===== src/rtl/encoder_odometry.sv =====
// Multi-channel quadrature encoder odometry: synchronizes and glitch-filters A/B,
// decodes steps into wrapping position counters and windowed, saturated velocity.
module encoder_odometry #(
  parameter int NUM_CH     = 2,
  parameter int CNT_W      = 20,
  parameter int VEL_W      = 16,
  parameter int FILT_LEN   = 4,
  parameter int WIN_CYCLES = 500000
) (
  input  logic                      clk_50M,
  input  logic                      reset,
  input  logic [NUM_CH-1:0]         enc_a,
  input  logic [NUM_CH-1:0]         enc_b,
  input  logic [NUM_CH-1:0]         clear,
  output logic [NUM_CH*CNT_W-1:0]   position,
  output logic [NUM_CH*VEL_W-1:0]   velocity,
  output logic                      vel_valid,
  output logic [NUM_CH-1:0]         dir,
  output logic [NUM_CH-1:0]         err
);

  localparam int WIN_W     = (WIN_CYCLES > 1) ? $clog2(WIN_CYCLES) : 1;
  localparam int ACC_MIN_W = $clog2(WIN_CYCLES + 1) + 1;
  // Accumulator must hold a full window of same-direction steps without wrapping.
  localparam int ACC_W     = (ACC_MIN_W > VEL_W + 1) ? ACC_MIN_W : VEL_W + 1;
  localparam int FCNT_W    = 4;

  localparam logic signed [ACC_W-1:0] VMAX = {{(ACC_W-VEL_W+1){1'b0}}, {(VEL_W-1){1'b1}}};
  localparam logic signed [ACC_W-1:0] VMIN = {{(ACC_W-VEL_W+1){1'b1}}, {(VEL_W-1){1'b0}}};

  logic [WIN_W-1:0] win_cnt;
  logic             win_tc;

  assign win_tc = (win_cnt == WIN_W'(WIN_CYCLES - 1));

  always_ff @(posedge clk_50M or negedge reset) begin
    if (!reset) begin
      win_cnt   <= '0;
      vel_valid <= 1'b0;
    end else begin
      win_cnt   <= win_tc ? '0 : win_cnt + WIN_W'(1);
      vel_valid <= win_tc;
    end
  end

  for (genvar i = 0; i < NUM_CH; i++) begin : g_ch
    logic [1:0]              sync1, sync2, filt, filt_d;
    logic [FCNT_W-1:0]       fcnt [2];
    logic                    step_fwd, step_rev, step_bad;
    logic [CNT_W-1:0]        pos_q;
    logic [VEL_W-1:0]        vel_q;
    logic signed [ACC_W-1:0] acc_q, acc_sum;
    logic [VEL_W-1:0]        vel_sat;
    logic                    dir_q, err_q;

    always_ff @(posedge clk_50M or negedge reset) begin
      if (!reset) begin
        sync1  <= 2'b00;
        sync2  <= 2'b00;
        filt   <= 2'b00;
        filt_d <= 2'b00;
        fcnt   <= '{default: '0};
      end else begin
        sync1  <= {enc_a[i], enc_b[i]};
        sync2  <= sync1;
        filt_d <= filt;
        for (int k = 0; k < 2; k++) begin
          if (sync2[k] != filt[k]) begin
            if (fcnt[k] == FCNT_W'(FILT_LEN - 1)) begin
              filt[k] <= sync2[k];
              fcnt[k] <= '0;
            end else begin
              fcnt[k] <= fcnt[k] + FCNT_W'(1);
            end
          end else begin
            fcnt[k] <= '0;
          end
        end
      end
    end

    // {prev, cur} Gray-code decode; both bits flipping together is an illegal jump.
    always_comb begin
      step_fwd = 1'b0;
      step_rev = 1'b0;
      step_bad = 1'b0;
      case ({filt_d, filt})
        4'b00_01, 4'b01_11, 4'b11_10, 4'b10_00: step_fwd = 1'b1;
        4'b01_00, 4'b11_01, 4'b10_11, 4'b00_10: step_rev = 1'b1;
        4'b00_11, 4'b11_00, 4'b01_10, 4'b10_01: step_bad = 1'b1;
        default: ;
      endcase
    end

    always_comb begin
      acc_sum = acc_q;
      if (step_fwd)      acc_sum = acc_q + ACC_W'(1);
      else if (step_rev) acc_sum = acc_q - ACC_W'(1);
      if (acc_sum > VMAX)      vel_sat = VMAX[VEL_W-1:0];
      else if (acc_sum < VMIN) vel_sat = VMIN[VEL_W-1:0];
      else                     vel_sat = acc_sum[VEL_W-1:0];
    end

    always_ff @(posedge clk_50M or negedge reset) begin
      if (!reset) begin
        pos_q <= '0;
        vel_q <= '0;
        acc_q <= '0;
        dir_q <= 1'b1;
        err_q <= 1'b0;
      end else begin
        if (clear[i])      pos_q <= '0;
        else if (step_fwd) pos_q <= pos_q + CNT_W'(1);
        else if (step_rev) pos_q <= pos_q - CNT_W'(1);

        if (clear[i])      err_q <= 1'b0;
        else if (step_bad) err_q <= 1'b1;

        if (step_fwd)      dir_q <= 1'b1;
        else if (step_rev) dir_q <= 1'b0;

        if (win_tc) begin
          vel_q <= vel_sat;
          acc_q <= '0;
        end else begin
          acc_q <= acc_sum;
        end
      end
    end

    assign position[i*CNT_W +: CNT_W] = pos_q;
    assign velocity[i*VEL_W +: VEL_W] = vel_q;
    assign dir[i] = dir_q;
    assign err[i] = err_q;
  end

endmodule


===== config.mk =====
export PLATFORM = ihp-sg13g2
export DESIGN_NAME = encoder_odometry
export DESIGN_NICKNAME = d
export VERILOG_FILES = /design/src/rtl/encoder_odometry.sv
export SDC_FILE = /design/constraint.sdc
export NUM_CORES = 1
export LEC_CHECK = 0
export BUFFER_PORTS_ARGS = -buffer_cell sg13g2_buf_2
export CAP_MARGIN = 20
export CORE_MARGIN = 17
export CORE_UTILIZATION = 48
export CTS_BUF_LIST = sg13g2_buf_2 sg13g2_buf_4 sg13g2_buf_8
export DETAILED_ROUTE_END_ITERATION = 10
export GPL_TIMING_DRIVEN = 0
export PLACE_DENSITY = 0.7
export REMOVE_ABC_BUFFERS = 1
export SLEW_MARGIN = 20
export SYNTH_ARGS = -nofsm -noshare
export SYNTH_HDL_FRONTEND = slang
export SYNTH_SLANG_ARGS = --single-unit

===== constraint.sdc =====
create_clock -name clk_50M -period 2.2 [get_ports clk_50M]
set_input_delay 0.33 -clock clk_50M [delete_from_list [all_inputs] [get_ports clk_50M]]
set_output_delay 0.33 -clock clk_50M [all_outputs]
set_load 0.05 [all_outputs]

# ---- Yosys cells after proc, flatten, opt, wreduce, memory -nomap -nowiden
# Index checks and enable logic that the tools add are counted.
dict set report word_totals {
  regBits 168
  latch_bits 0
  mem_bits_rw 0
  rom_bits 0
  in_bits 8
  out_inout_bits 77
  wordCells 131
  mem_count 0
}
dict set report classes {
  add_sub_neg 13
  mul 0
  div_mod_pow 0
  magnitude_cmp 4
  n_eq_ne 33
  n_shift 0
  n_mux 39
  n_bitwise 0
  n_reduce_logical 16
}
# op count
set op_table {}
lappend op_table {{20-bit 2-to-1 mux} 12}
lappend op_table {{16-bit 2-to-1 mux} 4}
lappend op_table {{4-bit == test (second input constant)} 12}
lappend op_table {{20-bit by 1-bit adder with 20-bit output (second input constant)} 2}
lappend op_table {{20-bit by 2-bit adder with 20-bit output (second input constant)} 2}
lappend op_table {{20-bit by 16-bit greater-than comparator with 1-bit output (second input constant)} 2}
lappend op_table {{20-bit by 16-bit less-than comparator with 1-bit output (second input constant)} 2}
lappend op_table {{20-bit by 1-bit subtractor with 20-bit output (second input constant)} 2}
lappend op_table {{20-bit by 2-bit subtractor with 20-bit output (second input constant)} 2}
lappend op_table {{4-bit by 2-bit == test with 1-bit output (second input constant)} 8}
lappend op_table {{4-bit 2-to-1 mux} 8}
lappend op_table {{4-bit by 3-bit == test with 1-bit output (second input constant)} 6}
lappend op_table {{4-bit OR reduction} 6}
lappend op_table {{19-bit by 1-bit adder with 19-bit output (second input constant)} 1}
lappend op_table {{19-bit == test (second input constant)} 1}
lappend op_table {{19-bit 2-to-1 mux} 1}
lappend op_table {{4-bit by 1-bit adder with 4-bit output (second input constant)} 4}
lappend op_table {{1-bit 2-to-1 mux} 14}
lappend op_table {{4-bit by 1-bit == test with 1-bit output (second input constant)} 2}
lappend op_table {{2-bit AND reduction} 4}
lappend op_table {{2-bit nonzero test} 4}
lappend op_table {{3-bit nonzero test} 2}
lappend op_table {{1-bit != test} 4}

# ---- Logic depth before layout (Yosys ltp)
# Gate-level depths: netlist of run 1.
dict set report logic_depth {
  depth_word 8
  depth_mapped 12
  mapped_depth_nobuf 7
}

# ---- Least setup slack after synthesis of run 1
# Ideal clock, no wire load.
dict set report synth_timing {
  kind {reg-to-reg}
  start {register g_ch[0].filt[0]}
  end {register g_ch[0].vel_q[10]}
  setup_time_ns 0.128
  arrival_time_ns 1.590
  t_required_ns 2.072
  path_slack_ns 0.482
  stages_incl_launch_ff 13
  n_path_buf 5
  synth_period_minus_slack_ns 1.718
  path_cell_list {dfrbpq_1 > buf_4 > xor2_1 > buf_4 > nand4_1 > or4_1 > buf_1 > a22oi_1 > buf_4 > mux2_1 > nor2_2 > buf_8 > a22oi_1}
}
dict set report synth_via {
  elab_chain_len 8
  elab_cells_between_ends 18
  classes_between {order compare: 2; eq/ne: 8; mux: 6; reduce/logical: 2}
}
# element line
set synth_rtl {}
lappend synth_rtl {{start, declared} 47} ;# logic [1:0] sync1, sync2, filt, filt_d;
lappend synth_rtl {{start signal, assigned by index} 70} ;# filt[k] <= sync2[k];
lappend synth_rtl {{4-bit by 3-bit == test with 1-bit output, or another cell as far along} 87} ;# case ({filt_d, filt})
lappend synth_rtl {{4-bit OR reduction} 87}
lappend synth_rtl {{1-bit 2-to-1 mux} 87}
lappend synth_rtl {{20-bit 2-to-1 mux} 98} ;# else if (step_rev) acc_sum = acc_q - ACC_W'(1);
lappend synth_rtl {{20-bit 2-to-1 mux *} 97} ;# if (step_fwd) acc_sum = acc_q + ACC_W'(1);
lappend synth_rtl {{20-bit by 16-bit less-than comparator with 1-bit output} 100} ;# else if (acc_sum < VMIN) vel_sat = VMIN[VEL_W-1:0];
lappend synth_rtl {{16-bit 2-to-1 mux} 100}
lappend synth_rtl {{16-bit 2-to-1 mux *} 99} ;# if (acc_sum > VMAX) vel_sat = VMAX[VEL_W-1:0];
lappend synth_rtl {{end signal, assigned} 123} ;# vel_q <= vel_sat;
lappend synth_rtl {{end, declared} 51} ;# logic [VEL_W-1:0] vel_q;
# Mark *: on every way between the ends. The rest lies on a longest branch, timed or not.
# A chain may end at the register's enable or synchronous reset.

# ---- Final worst setup path of run 1
dict set report layout_timing {
  start {register g_ch[1].filt[1]}
  end {register g_ch[1].pos_q[15]}
}
dict set report layout_via {
  elab_chain_len 5
  elab_cells_between_ends 15
  classes_between {eq/ne: 8; mux: 4; reduce/logical: 3}
}
# element line
set layout_rtl {}
lappend layout_rtl {{start, declared} 47}
lappend layout_rtl {{start signal, assigned by index} 70}
lappend layout_rtl {{4-bit by 1-bit == test with 1-bit output, or another cell as far along} 87}
lappend layout_rtl {{4-bit OR reduction} 87}
lappend layout_rtl {{1-bit 2-to-1 mux} 87}
lappend layout_rtl {{20-bit 2-to-1 mux} 113} ;# else if (step_fwd) pos_q <= pos_q + CNT_W'(1);
lappend layout_rtl {{20-bit 2-to-1 mux} 112} ;# if (clear[i]) pos_q <= '0;
lappend layout_rtl {{end signal, assigned} 113}
lappend layout_rtl {{end signal, assigned} 114} ;# else if (step_rev) pos_q <= pos_q - CNT_W'(1);
lappend layout_rtl {{end, declared} 50} ;# logic [CNT_W-1:0] pos_q;
# Several ways; a longest one is shown, not always the timed one.

==> flow_summary.ini, run 1 <==
[timing]
fmax_mhz = 482.0
finalSetupViolations = 0
period_minus_slack_ps = 2075
slew_headroom = 0.8394
period_share = 0.9431
fin_skew_ps = 6.517
setup_ws_ps = 125.3
finalHoldViolCount = 0
drv_fanout = 1
worst_pin_slew_ps = 402.6
maxSlewViolCount = 0

[clock_tree]
clkLatencyLatePin_ps = 300
clkTransAtPathRegs_ps = 30
cts_tree = done
hold_buffers = 0
cts_buffers = 49
clockRootBuffer = buf_8
clockBufferDepth = 3
ctsHtreeMaxLevel = 5
cts_sinks = 168

[yosys]
syn_area_sq_um = 16480
synth_seq_cells = 168
seq_area_frac_synth = 0.4995
yosysWarnings = 1
avgSynthCellArea_sq_um = 16.45
synth_common_cells = dfrbpq_1, nor2_1, nand2_1
dominantRegCellSynth = dfrbpq_1
synth_top_area_share = 0.4995
syn_inst = 1002
synth_cell_types = 32
synth_most_common_cell = dfrbpq_1
ys_top_cells_by_area = dfrbpq_1, xnor2_1, nor2_1
synth.largest_area_cell = dfrbpq_1

[die]
row_count = 48
die_w_microns = 219.3
io_pins = 85
core_sq_um = 33530
die_y_microns = 219.3
start_util = 0.4915
taps = 0
die_area_sq_um = 48090

[place]
gp_congestion = 0.4806
dp_hpwl_mm = 20.57
placed_cells = 1082
io_buffers = 84
place_ws_ps = -294.0

[route]
drtIter0Drc = 379
num_vias = 7161
dr.pass1.iters = 4
drcViolationCount = 0
wl_mm = 28.10
routedWlPerCell_microns = 24.43
postRouteAntennaNets = 0
drt-vias-per-instance = 6.227

[global_route]
grt.metal3_usage = 0.1269
antenna_found_initial = 0
use_metal4 = 0.0005479
grt_pass1_wl_mm = 44.86
grt_pass1_vias = 7136
grt_overflow = 0
track_usage = 0.07759
grt_max_degree = 17
grt_util_metal2 = 0.1894
busiest_layer = Metal2

[finish]
final_cells = 1150
nFillCells = 1800
diodes = 0
final_nets = 1152
area_growth_pct = 11.77
drive_above_1_share = 0.1374

[pwr]
peakVddDrop_mv = 11.58
p_leak_uw = 1.052
power_uw = 12130
powerDensity_nw_per_um2 = 658.6

[worst_setup_path]
crit_fanout = 8
required_ps = 2380
crit_type = flop to flop
crit_path_start_kind = flop
critPathArrivalTime_ps = 2250
end_kind = flop

[flow_run]
cap_violations = 0

[outcome]
violations = max-fanout violations
status = finished with violations

[worst_hold_path]
hp-class = primary input to flop
==> metal layers <==
| layer | wire length, microns | part of all wire | vias up |
|---|---|---|---|
| Metal4 | 755 | 0.027 | 0 |
| Metal1 | - | - | 3789 |
| Metal3 | 12800 | 0.46 | 131 |
| Metal2 | 14550 | 0.52 | 3241 |
| Metal5 | 0 | 0 | - |
==> power breakdown <==
part	total (uW)	switching, uW	internal, uW
combinational	3960	2380	1580
clock	2540	904	1640
sequential	5630	522	5110
==> what timing repair did <==
item / 4_1_cts / 5_1_grt
endpoints found under the setup margin: 25 / 37
cloned: 0 / 0
pin swaps: 4 / 3
resized for setup: 4 / 15
setup buffers: 4 / 9
==> cell usage in the layout (no fill, tap or decap), types with 10 or more instances in the layout <==
cell type,n
a21oi_1,47
a22oi_1,28
and2_1,31
and3_1,19
and4_1,13
buf_1,77
buf_2,99
buf_8,49
dfrbpq_1,168
inv_1,56
mux2_1,14
nand2_1,80
nand2b_1,14
nand3_1,32
nand4_1,22
nor2_1,128
nor3_1,28
nor4_1,10
o21ai_1,56
or2_1,11
or3_1,10
or4_1,12
xnor2_1,79
xor2_1,42
==> stage by stage <==
stage | TNS [ps] | instance area (sq um) | hold slack [ps] | utilization
2_1_floorplan | -5195 | 15730 | 183.6 | -
3_3_place_gp | -140320 | 16490 | 184.0 | 0.4918
3_5_place_dp | -3489 | 17080 | 184.2 | 0.5095
4_1_cts | 0 | 18320 | 90.96 | 0.5464
5_1_grt | -11.08 | 18420 | 73.83 | 0.5493
6_report | 0 | 18420 | 112.2 | 0.5493
==> registers in the layout, indices dropped and copies added (netlist names), 2 cells and up <==
name,flops
g_ch.err_q,2
g_ch.pos_q,40
win_cnt,19
g_ch.dir_q,2
g_ch.sync1,4
g_ch.vel_q,32
g_ch.filt,4
g_ch.fcnt,16
g_ch.acc_q,40
g_ch.filt_d,4
g_ch.sync2,4
==> layout make-up <==
cell class / count / area, sq um / area share
clock buffers: 49 / 1156 / 0.06275
clock inverters: 8 / 43.55 / 0.002364
inverters: 48 / 261.3 / 0.01419
multi-input cells: 700 / 7256 / 0.3940
flip-flops and latches: 168 / 8230 / 0.4469
repair buffers: 177 / 1471 / 0.07989
==> path summary, 6_finish.rpt <==
kind	start	end	slack, ps	cells after the start
hold / removal	enc_b[1]	g_ch[1].sync1[0]	110	1
setup reg to reg	g_ch[1].filt[1]	g_ch[1].pos_q[15]	130	15
setup / recovery	g_ch[1].filt[1]	g_ch[1].pos_q[15]	130	15
hold reg to reg	g_ch[0].sync1[0]	g_ch[0].sync2[0]	190	0
min in group asynchronous	reset	g_ch[0].pos_q[18]	400	2
max in group asynchronous	reset	g_ch[1].fcnt[2]	1040	5
==> logic make-up (layout without fill, tap and decap cells) <==
kind of cell | count (synthesis) | in the layout | synth area share
flip-flops | 168 | 168 | 0.4995
buffers and inverters | 134 | 282 | 0.06144
multiplexers | 15 | 15 | 0.01663
XOR/XNOR | 121 | 121 | 0.1066
AO/OA/AOI/OAI | 139 | 139 | 0.08197
AND/OR/NAND/NOR | 425 | 425 | 0.2339
==> critical path, stage by stage, from the launching register on <==
cell and delay, ps:
dfrbpq_1 270, xor2_1 190, buf_1 110, buf_1 70, buf_1 70, buf_1 80, buf_1 70, buf_1 100
nor2_1 70, buf_1 160, buf_1 200, and4_1 240, nand3_1 100, a21oi_1 100, xnor2_1 100, nor2_1 40
Note: power is estimated with default switching activity, not from simulation.
==> run 2, diff against run 1 <==
--- a/config.mk
+++ b/config.mk
@@ -7,6 +7,7 @@
 export LEC_CHECK = 0
 export BUFFER_PORTS_ARGS = -buffer_cell sg13g2_buf_2
 export CAP_MARGIN = 20
+export CORE_ASPECT_RATIO = 0.8
 export CORE_MARGIN = 17
 export CORE_UTILIZATION = 48
 export CTS_BUF_LIST = sg13g2_buf_2 sg13g2_buf_4 sg13g2_buf_8
==> run 2 against run 1 <==
Via count decreased by 0.18%. Critical endpoint is now g_ch[1].vel_q[12]. Largest cell class unchanged. First-iteration DRC count decreased by 13%. Cell area decreased by 0.39%. Die area increased by 0.16%. The flow still finishes with violations (max-fanout violations). Worst setup slack improved by 45 ps. Fmax increased by 2.2%. Critical path depth decreased by 4. Sequential share of layout area increased by 0.18 points.
==> flow_summary.ini, run 2 (synthesized netlist as in run 1, its figures left out) <==
[timing]
finalSetupViolations = 0
worst_pin_slew_ps = 460.2
fmax_mhz = 492.7
maxSlewViolCount = 0
period_minus_slack_ps = 2030
fin_skew_ps = 4.933
slew_headroom = 0.8165
holdWs_ps = 116.9
drv_fanout = 1
finalHoldViolCount = 0
period_share = 0.9225

[place]
placed_area_sq_um = 17060
dp_hpwl_mm = 21.57
gp_congestion = 0.5062
io_buffers = 84

[finish]
layout_common_cells = dfrbpq_1, nor2_1, buf_2
final_nets = 1145
mostFrequentLayoutCell = dfrbpq_1
diodes = 0
reg.largest.list = g_ch.acc_q: 40 flops, g_ch.pos_q: 40 flops, g_ch.vel_q: 32 flops
final_area_sq_um = 18350
area_growth_pct = 11.33
drive_above_1_share = 0.1321

[route]
routedWlPerCell_microns = 25.34
drt-vias-per-instance = 6.254
drtIter0Drc = 331
drcViolationCount = 0
postRouteAntennaNets = 0
dr_wl_metal4_microns = 541
num_vias = 7148
wl_metal2_mm = 14.72
dr.pass1.iters = 4
wl_mm = 28.97
wl_metal3_mm = 13.70

[worst_setup_path]
max_stage_delay_ps = 230
reg2reg_depth = 11
cp_slowest_cell = dfrbpq_1
required_ps = 2370
crit_type = flop to flop
cp_top_family = compound AO/OA/AOI/OAI gates
end_kind = flop
cp.depth = 11
critPathArrivalTime_ps = 2200
cp_common_cell = buf_2
crit_fanout = 8
crit_path_start_kind = flop
critPathBufInv = 4
cp_cell_sequence = xor2_1 > buf_1 > nor4_2 > buf_4 > buf_2 > a21oi_1 > a221oi_1 > nand4_1 > a21o_2 > buf_2 > o21ai_1

[die]
row_count = 43
core_sq_um = 33550
start_util = 0.4912
taps = 0
die_y_microns = 199.7
die_w_microns = 241.2
die_area_sq_um = 48160
io_pins = 85

[outcome]
violations = max-fanout violations
status = finished with violations

[pwr]
swShare = 0.3174
p_int_uw = 8278
comb_power_share = 0.324
p_leak_uw = 1.052
powerDensity_nw_per_um2 = 661.1
p_clk_frac = 0.211
p_switching_uw = 3850
share_seq_of_total_power = 0.465
peakVddDrop_mv = 8.083

[worst_hold_path]
hp-class = primary input to flop
hold_depth = 1

[global_route]
grt_pass1_vias = 7363
grt_max_degree = 17
grt_overflow = 0
track_usage = 0.08035
antenna_found_initial = 0
grt_pass1_wl_mm = 46.61

[clock_tree]
hold_buffers = 0
clkTransAtPathRegs_ps = 30
cts_tree = done
ctsHtreeMaxLevel = 5
cts_buffers = 49
clockRootBuffer = buf_8
clkLatencyLatePin_ps = 300
clockBufferDepth = 3
cts_sinks = 168

[flow_run]
cap_violations = 0
## run 2: cell count changes in the layout (fill, tap and decap cells not counted)
cell,previous run,this run
nor4_2,5,4
buf_2,99,93
nor4_1,10,11
buf_1,77,76
## run 2: routing by layer
layer | share of wire | global-route usage | up-vias
Metal1 | - | - | 3767
Metal2 | 0.51 | 0.1870 | 3254
Metal3 | 0.47 | 0.1393 | 127
Metal4 | 0.019 | 0 | 0
Metal5 | 0 | 0 | -
## run 2: what timing repair did
item	in CTS	in global routing
pin swaps	4	3
gates cloned	0	0
setup buffers	6	2
setup endpoints to repair	30	32
gates resized for setup	2	10
## run 2: stage by stage
| step | worst slack (ps) | TNS [ps] | instances | util | power, uW |
|---|---|---|---|---|---|
| detailed placement | -253.7 | -4581 | 1079 | 0.5086 | 9518 |
| CTS | 11.65 | 0 | 1141 | 0.5456 | 12120 |
| global route | -1.185 | -1.185 | 1143 | 0.5468 | 12790 |
| finish | 170.5 | 0 | 1143 | 0.5468 | 12130 |
| global placement | -1526 | -140990 | 1000 | 0.4915 | 9294 |
| floorplan | -311.3 | -5195 | 916 | - | 8376 |
## run 2: area by class of cell
class,count,area [sq um]
clock buffer,49,1156
clock inverter,8,43.55
fill,1837,15200
inverter,48,261.3
multi-input combinational,700,7245
sequential,168,8230
timing repair buffer,170,1410
## run 2: worst paths after layout
check                                 start                 to  slack (ps)
hold / removal                     enc_a[1]   g_ch[1].sync1[1]         120
max in group asynchronous             reset    g_ch[1].fcnt[6]        1070
min in group asynchronous             reset  g_ch[0].pos_q[15]         510
setup / recovery            g_ch[1].filt[1]  g_ch[1].vel_q[12]         170
hold reg to reg            g_ch[1].sync1[1]   g_ch[1].sync2[1]         190
setup reg to reg            g_ch[1].filt[1]  g_ch[1].vel_q[12]         170
## run 2: worst register-to-register path, stage delays in order, from the launching register on
cell,delay [ps]
dfrbpq_1,230
xor2_1,140
buf_1,100
nor4_2,180
buf_4,170
buf_2,130
a21oi_1,70
a221oi_1,230
nand4_1,160
a21o_2,230
buf_2,160
o21ai_1,100
## run 2: power groups by stage
stage	combinational (uW)	sequential, uW	clock [uW]
5_1_grt	4350	5710	2730
4_1_cts	3900	5630	2590
3_5_place_dp	3860	5660	0
6_report	3930	5630	2560
2_1_floorplan	2520	5850	0
3_3_place_gp	3610	5680	0
==> run 3, diff against run 2 <==
--- a/config.mk
+++ b/config.mk
@@ -12,7 +12,7 @@
 export CORE_UTILIZATION = 48
 export CTS_BUF_LIST = sg13g2_buf_2 sg13g2_buf_4 sg13g2_buf_8
 export DETAILED_ROUTE_END_ITERATION = 10
-export GPL_TIMING_DRIVEN = 0
+export GPL_TIMING_DRIVEN = 1
 export PLACE_DENSITY = 0.7
 export REMOVE_ABC_BUFFERS = 1
 export SLEW_MARGIN = 20
==> run 3 against run 2 <==
Wire length shrank 3.3%. Critical path depth shrank 3. The flow still finishes with violations (max-fanout violations). Worst setup slack gained 84 ps. Register-to-register slack gained 80 ps. Largest power group unchanged. Cell area shrank 0.31%. Global-route usage shrank 0.23 points. Combinational power shrank 1%. Clock power is essentially flat. Cell count shrank 0.52%.
==> flow_summary.ini, run 3 (synthesized netlist as in run 1, its figures left out) <==
[outcome]
status = finished with violations
violations = max-fanout violations

[die]
core_sq_um = 33550
row_count = 43
die_y_microns = 199.7
die_area_sq_um = 48160
io_pins = 85
start_util = 0.4912
taps = 0
die_w_microns = 241.2

[worst_setup_path]
cp.depth = 8
crit_path_start_kind = flop
max_stage_delay_ps = 330
end_kind = flop
critPathBufInv = 1
required_ps = 2370
cp_slowest_cell = nor4_2
reg2reg_depth = 8
cp_cell_sequence = nand3_1 > nor4_2 > a21oi_1 > a221oi_1 > nand4_1 > a21o_1 > buf_2 > o21ai_1
crit_fanout = 8
cp_top_family = simple AND/OR/NAND/NOR gates
critPathArrivalTime_ps = 2110
crit_type = flop to flop

[timing]
maxSlewViolCount = 0
finalSetupViolations = 0
finalHoldViolCount = 0
rsz0062_at_grt = false
drv_fanout = 1
fmax_mhz = 514.0
worst_pin_slew_ps = 439.6
period_minus_slack_ps = 1946
period_share = 0.8844
slew_headroom = 0.8247
fin_skew_ps = 6.762

[clock_tree]
cts_sinks = 168
clkLatencyLatePin_ps = 300
hold_buffers = 0
ctsHtreeMaxLevel = 5
cts_buffers = 49
cts_tree = done
clockRootBuffer = buf_8
clockBufferDepth = 3
clkTransAtPathRegs_ps = 30

[route]
dr.pass1.iters = 4
wl_metal3_mm = 13.48
drcViolationCount = 0
drt-vias-per-instance = 6.196
num_vias = 7045
postRouteAntennaNets = 0
dr_wl_metal4_microns = 326
wl_mm = 28.02
drtIter0Drc = 368
wl_metal2_mm = 14.22
routedWlPerCell_microns = 24.64

[pwr]
p_leak_uw = 1.054
powerDensity_nw_per_um2 = 660.3
peakVddDrop_mv = 9.045

[worst_hold_path]
hp-class = primary input to flop
hold_depth = 1

[finish]
drive_above_1_share = 0.1319
regArea_sq_um = 8230
nFillCells = 1853
area_growth_pct = 10.99
reg.largest.list = g_ch.acc_q: 40 flops, g_ch.pos_q: 40 flops, g_ch.vel_q: 32 flops
layout_common_cells = dfrbpq_1, nor2_1, buf_2
mostFrequentLayoutCell = dfrbpq_1
final_area_sq_um = 18290
final_core_util = 0.5452
final_nets = 1139
diodes = 0
multi_input_area_sq_um = 7236

[place]
io_buffers = 84
dp_hpwl_mm = 21.33
placed_area_sq_um = 17070
gp_congestion = 0.5045

[flow_run]
cap_violations = 0

[global_route]
grt_max_degree = 17
grt_overflow = 0
grt_pass1_wl_mm = 45.44
track_usage = 0.07808
grt_pass1_vias = 7398
antenna_found_initial = 0
## run 3: path summary, 6_finish.rpt
| kind | slack, ps | start | endpoint |
|---|---|---|---|
| max in group asynchronous | 1250 | reset | g_ch[1].vel_q[12] |
| min | 120 | enc_b[1] | g_ch[1].sync1[0] |
| max | 250 | g_ch[1].acc_q[8] | g_ch[1].vel_q[1] |
| max reg2reg | 250 | g_ch[1].acc_q[8] | g_ch[1].vel_q[1] |
| min reg2reg | 190 | g_ch[0].sync1[1] | g_ch[0].sync2[1] |
| min in group asynchronous | 300 | reset | g_ch[0].fcnt[3] |
## run 3: report_power, final
group          internal (uW)  total (uW)  switching, uW
sequential              5110        5650            540
combinational           1510        3880           2370
clock                   1640        2550            906
## run 3: final cells by class
type | count | share of cell area
multi-input combinational | 700 | 0.3956
sequential | 168 | 0.4500
timing repair buffer | 164 | 0.07450
clock buffer | 49 | 0.06319
clock inverter | 8 | 0.002381
inverter | 48 | 0.01429
## run 3: through the flow
stage	instances	hold WS, ps	power, uW	worst slack [ps]	TNS, ps
global placement	1077	185.7	9472	323.6	0
finish	1137	115.6	12080	254.4	0
CTS	1134	95.72	12100	145.1	0
floorplan	916	183.6	8376	-311.3	-5195
detailed placement	1077	189.0	9539	169.4	0
global route	1137	78.94	12750	32.03	0
## run 3: what timing repair did
| item | CTS | global route |
|---|---|---|
| endpoints found under the setup margin | 0 | 8 |
| setup buffers | 0 | 3 |
| gates resized for setup | 0 | 0 |
## run 3: routing by layer
metal	vias up	track usage	part of all wire
Metal1	3761	-	-
Metal2	3207	0.1811	0.51
Metal3	77	0.1359	0.48
Metal4	0	0	0.012
Metal5	-	0	0
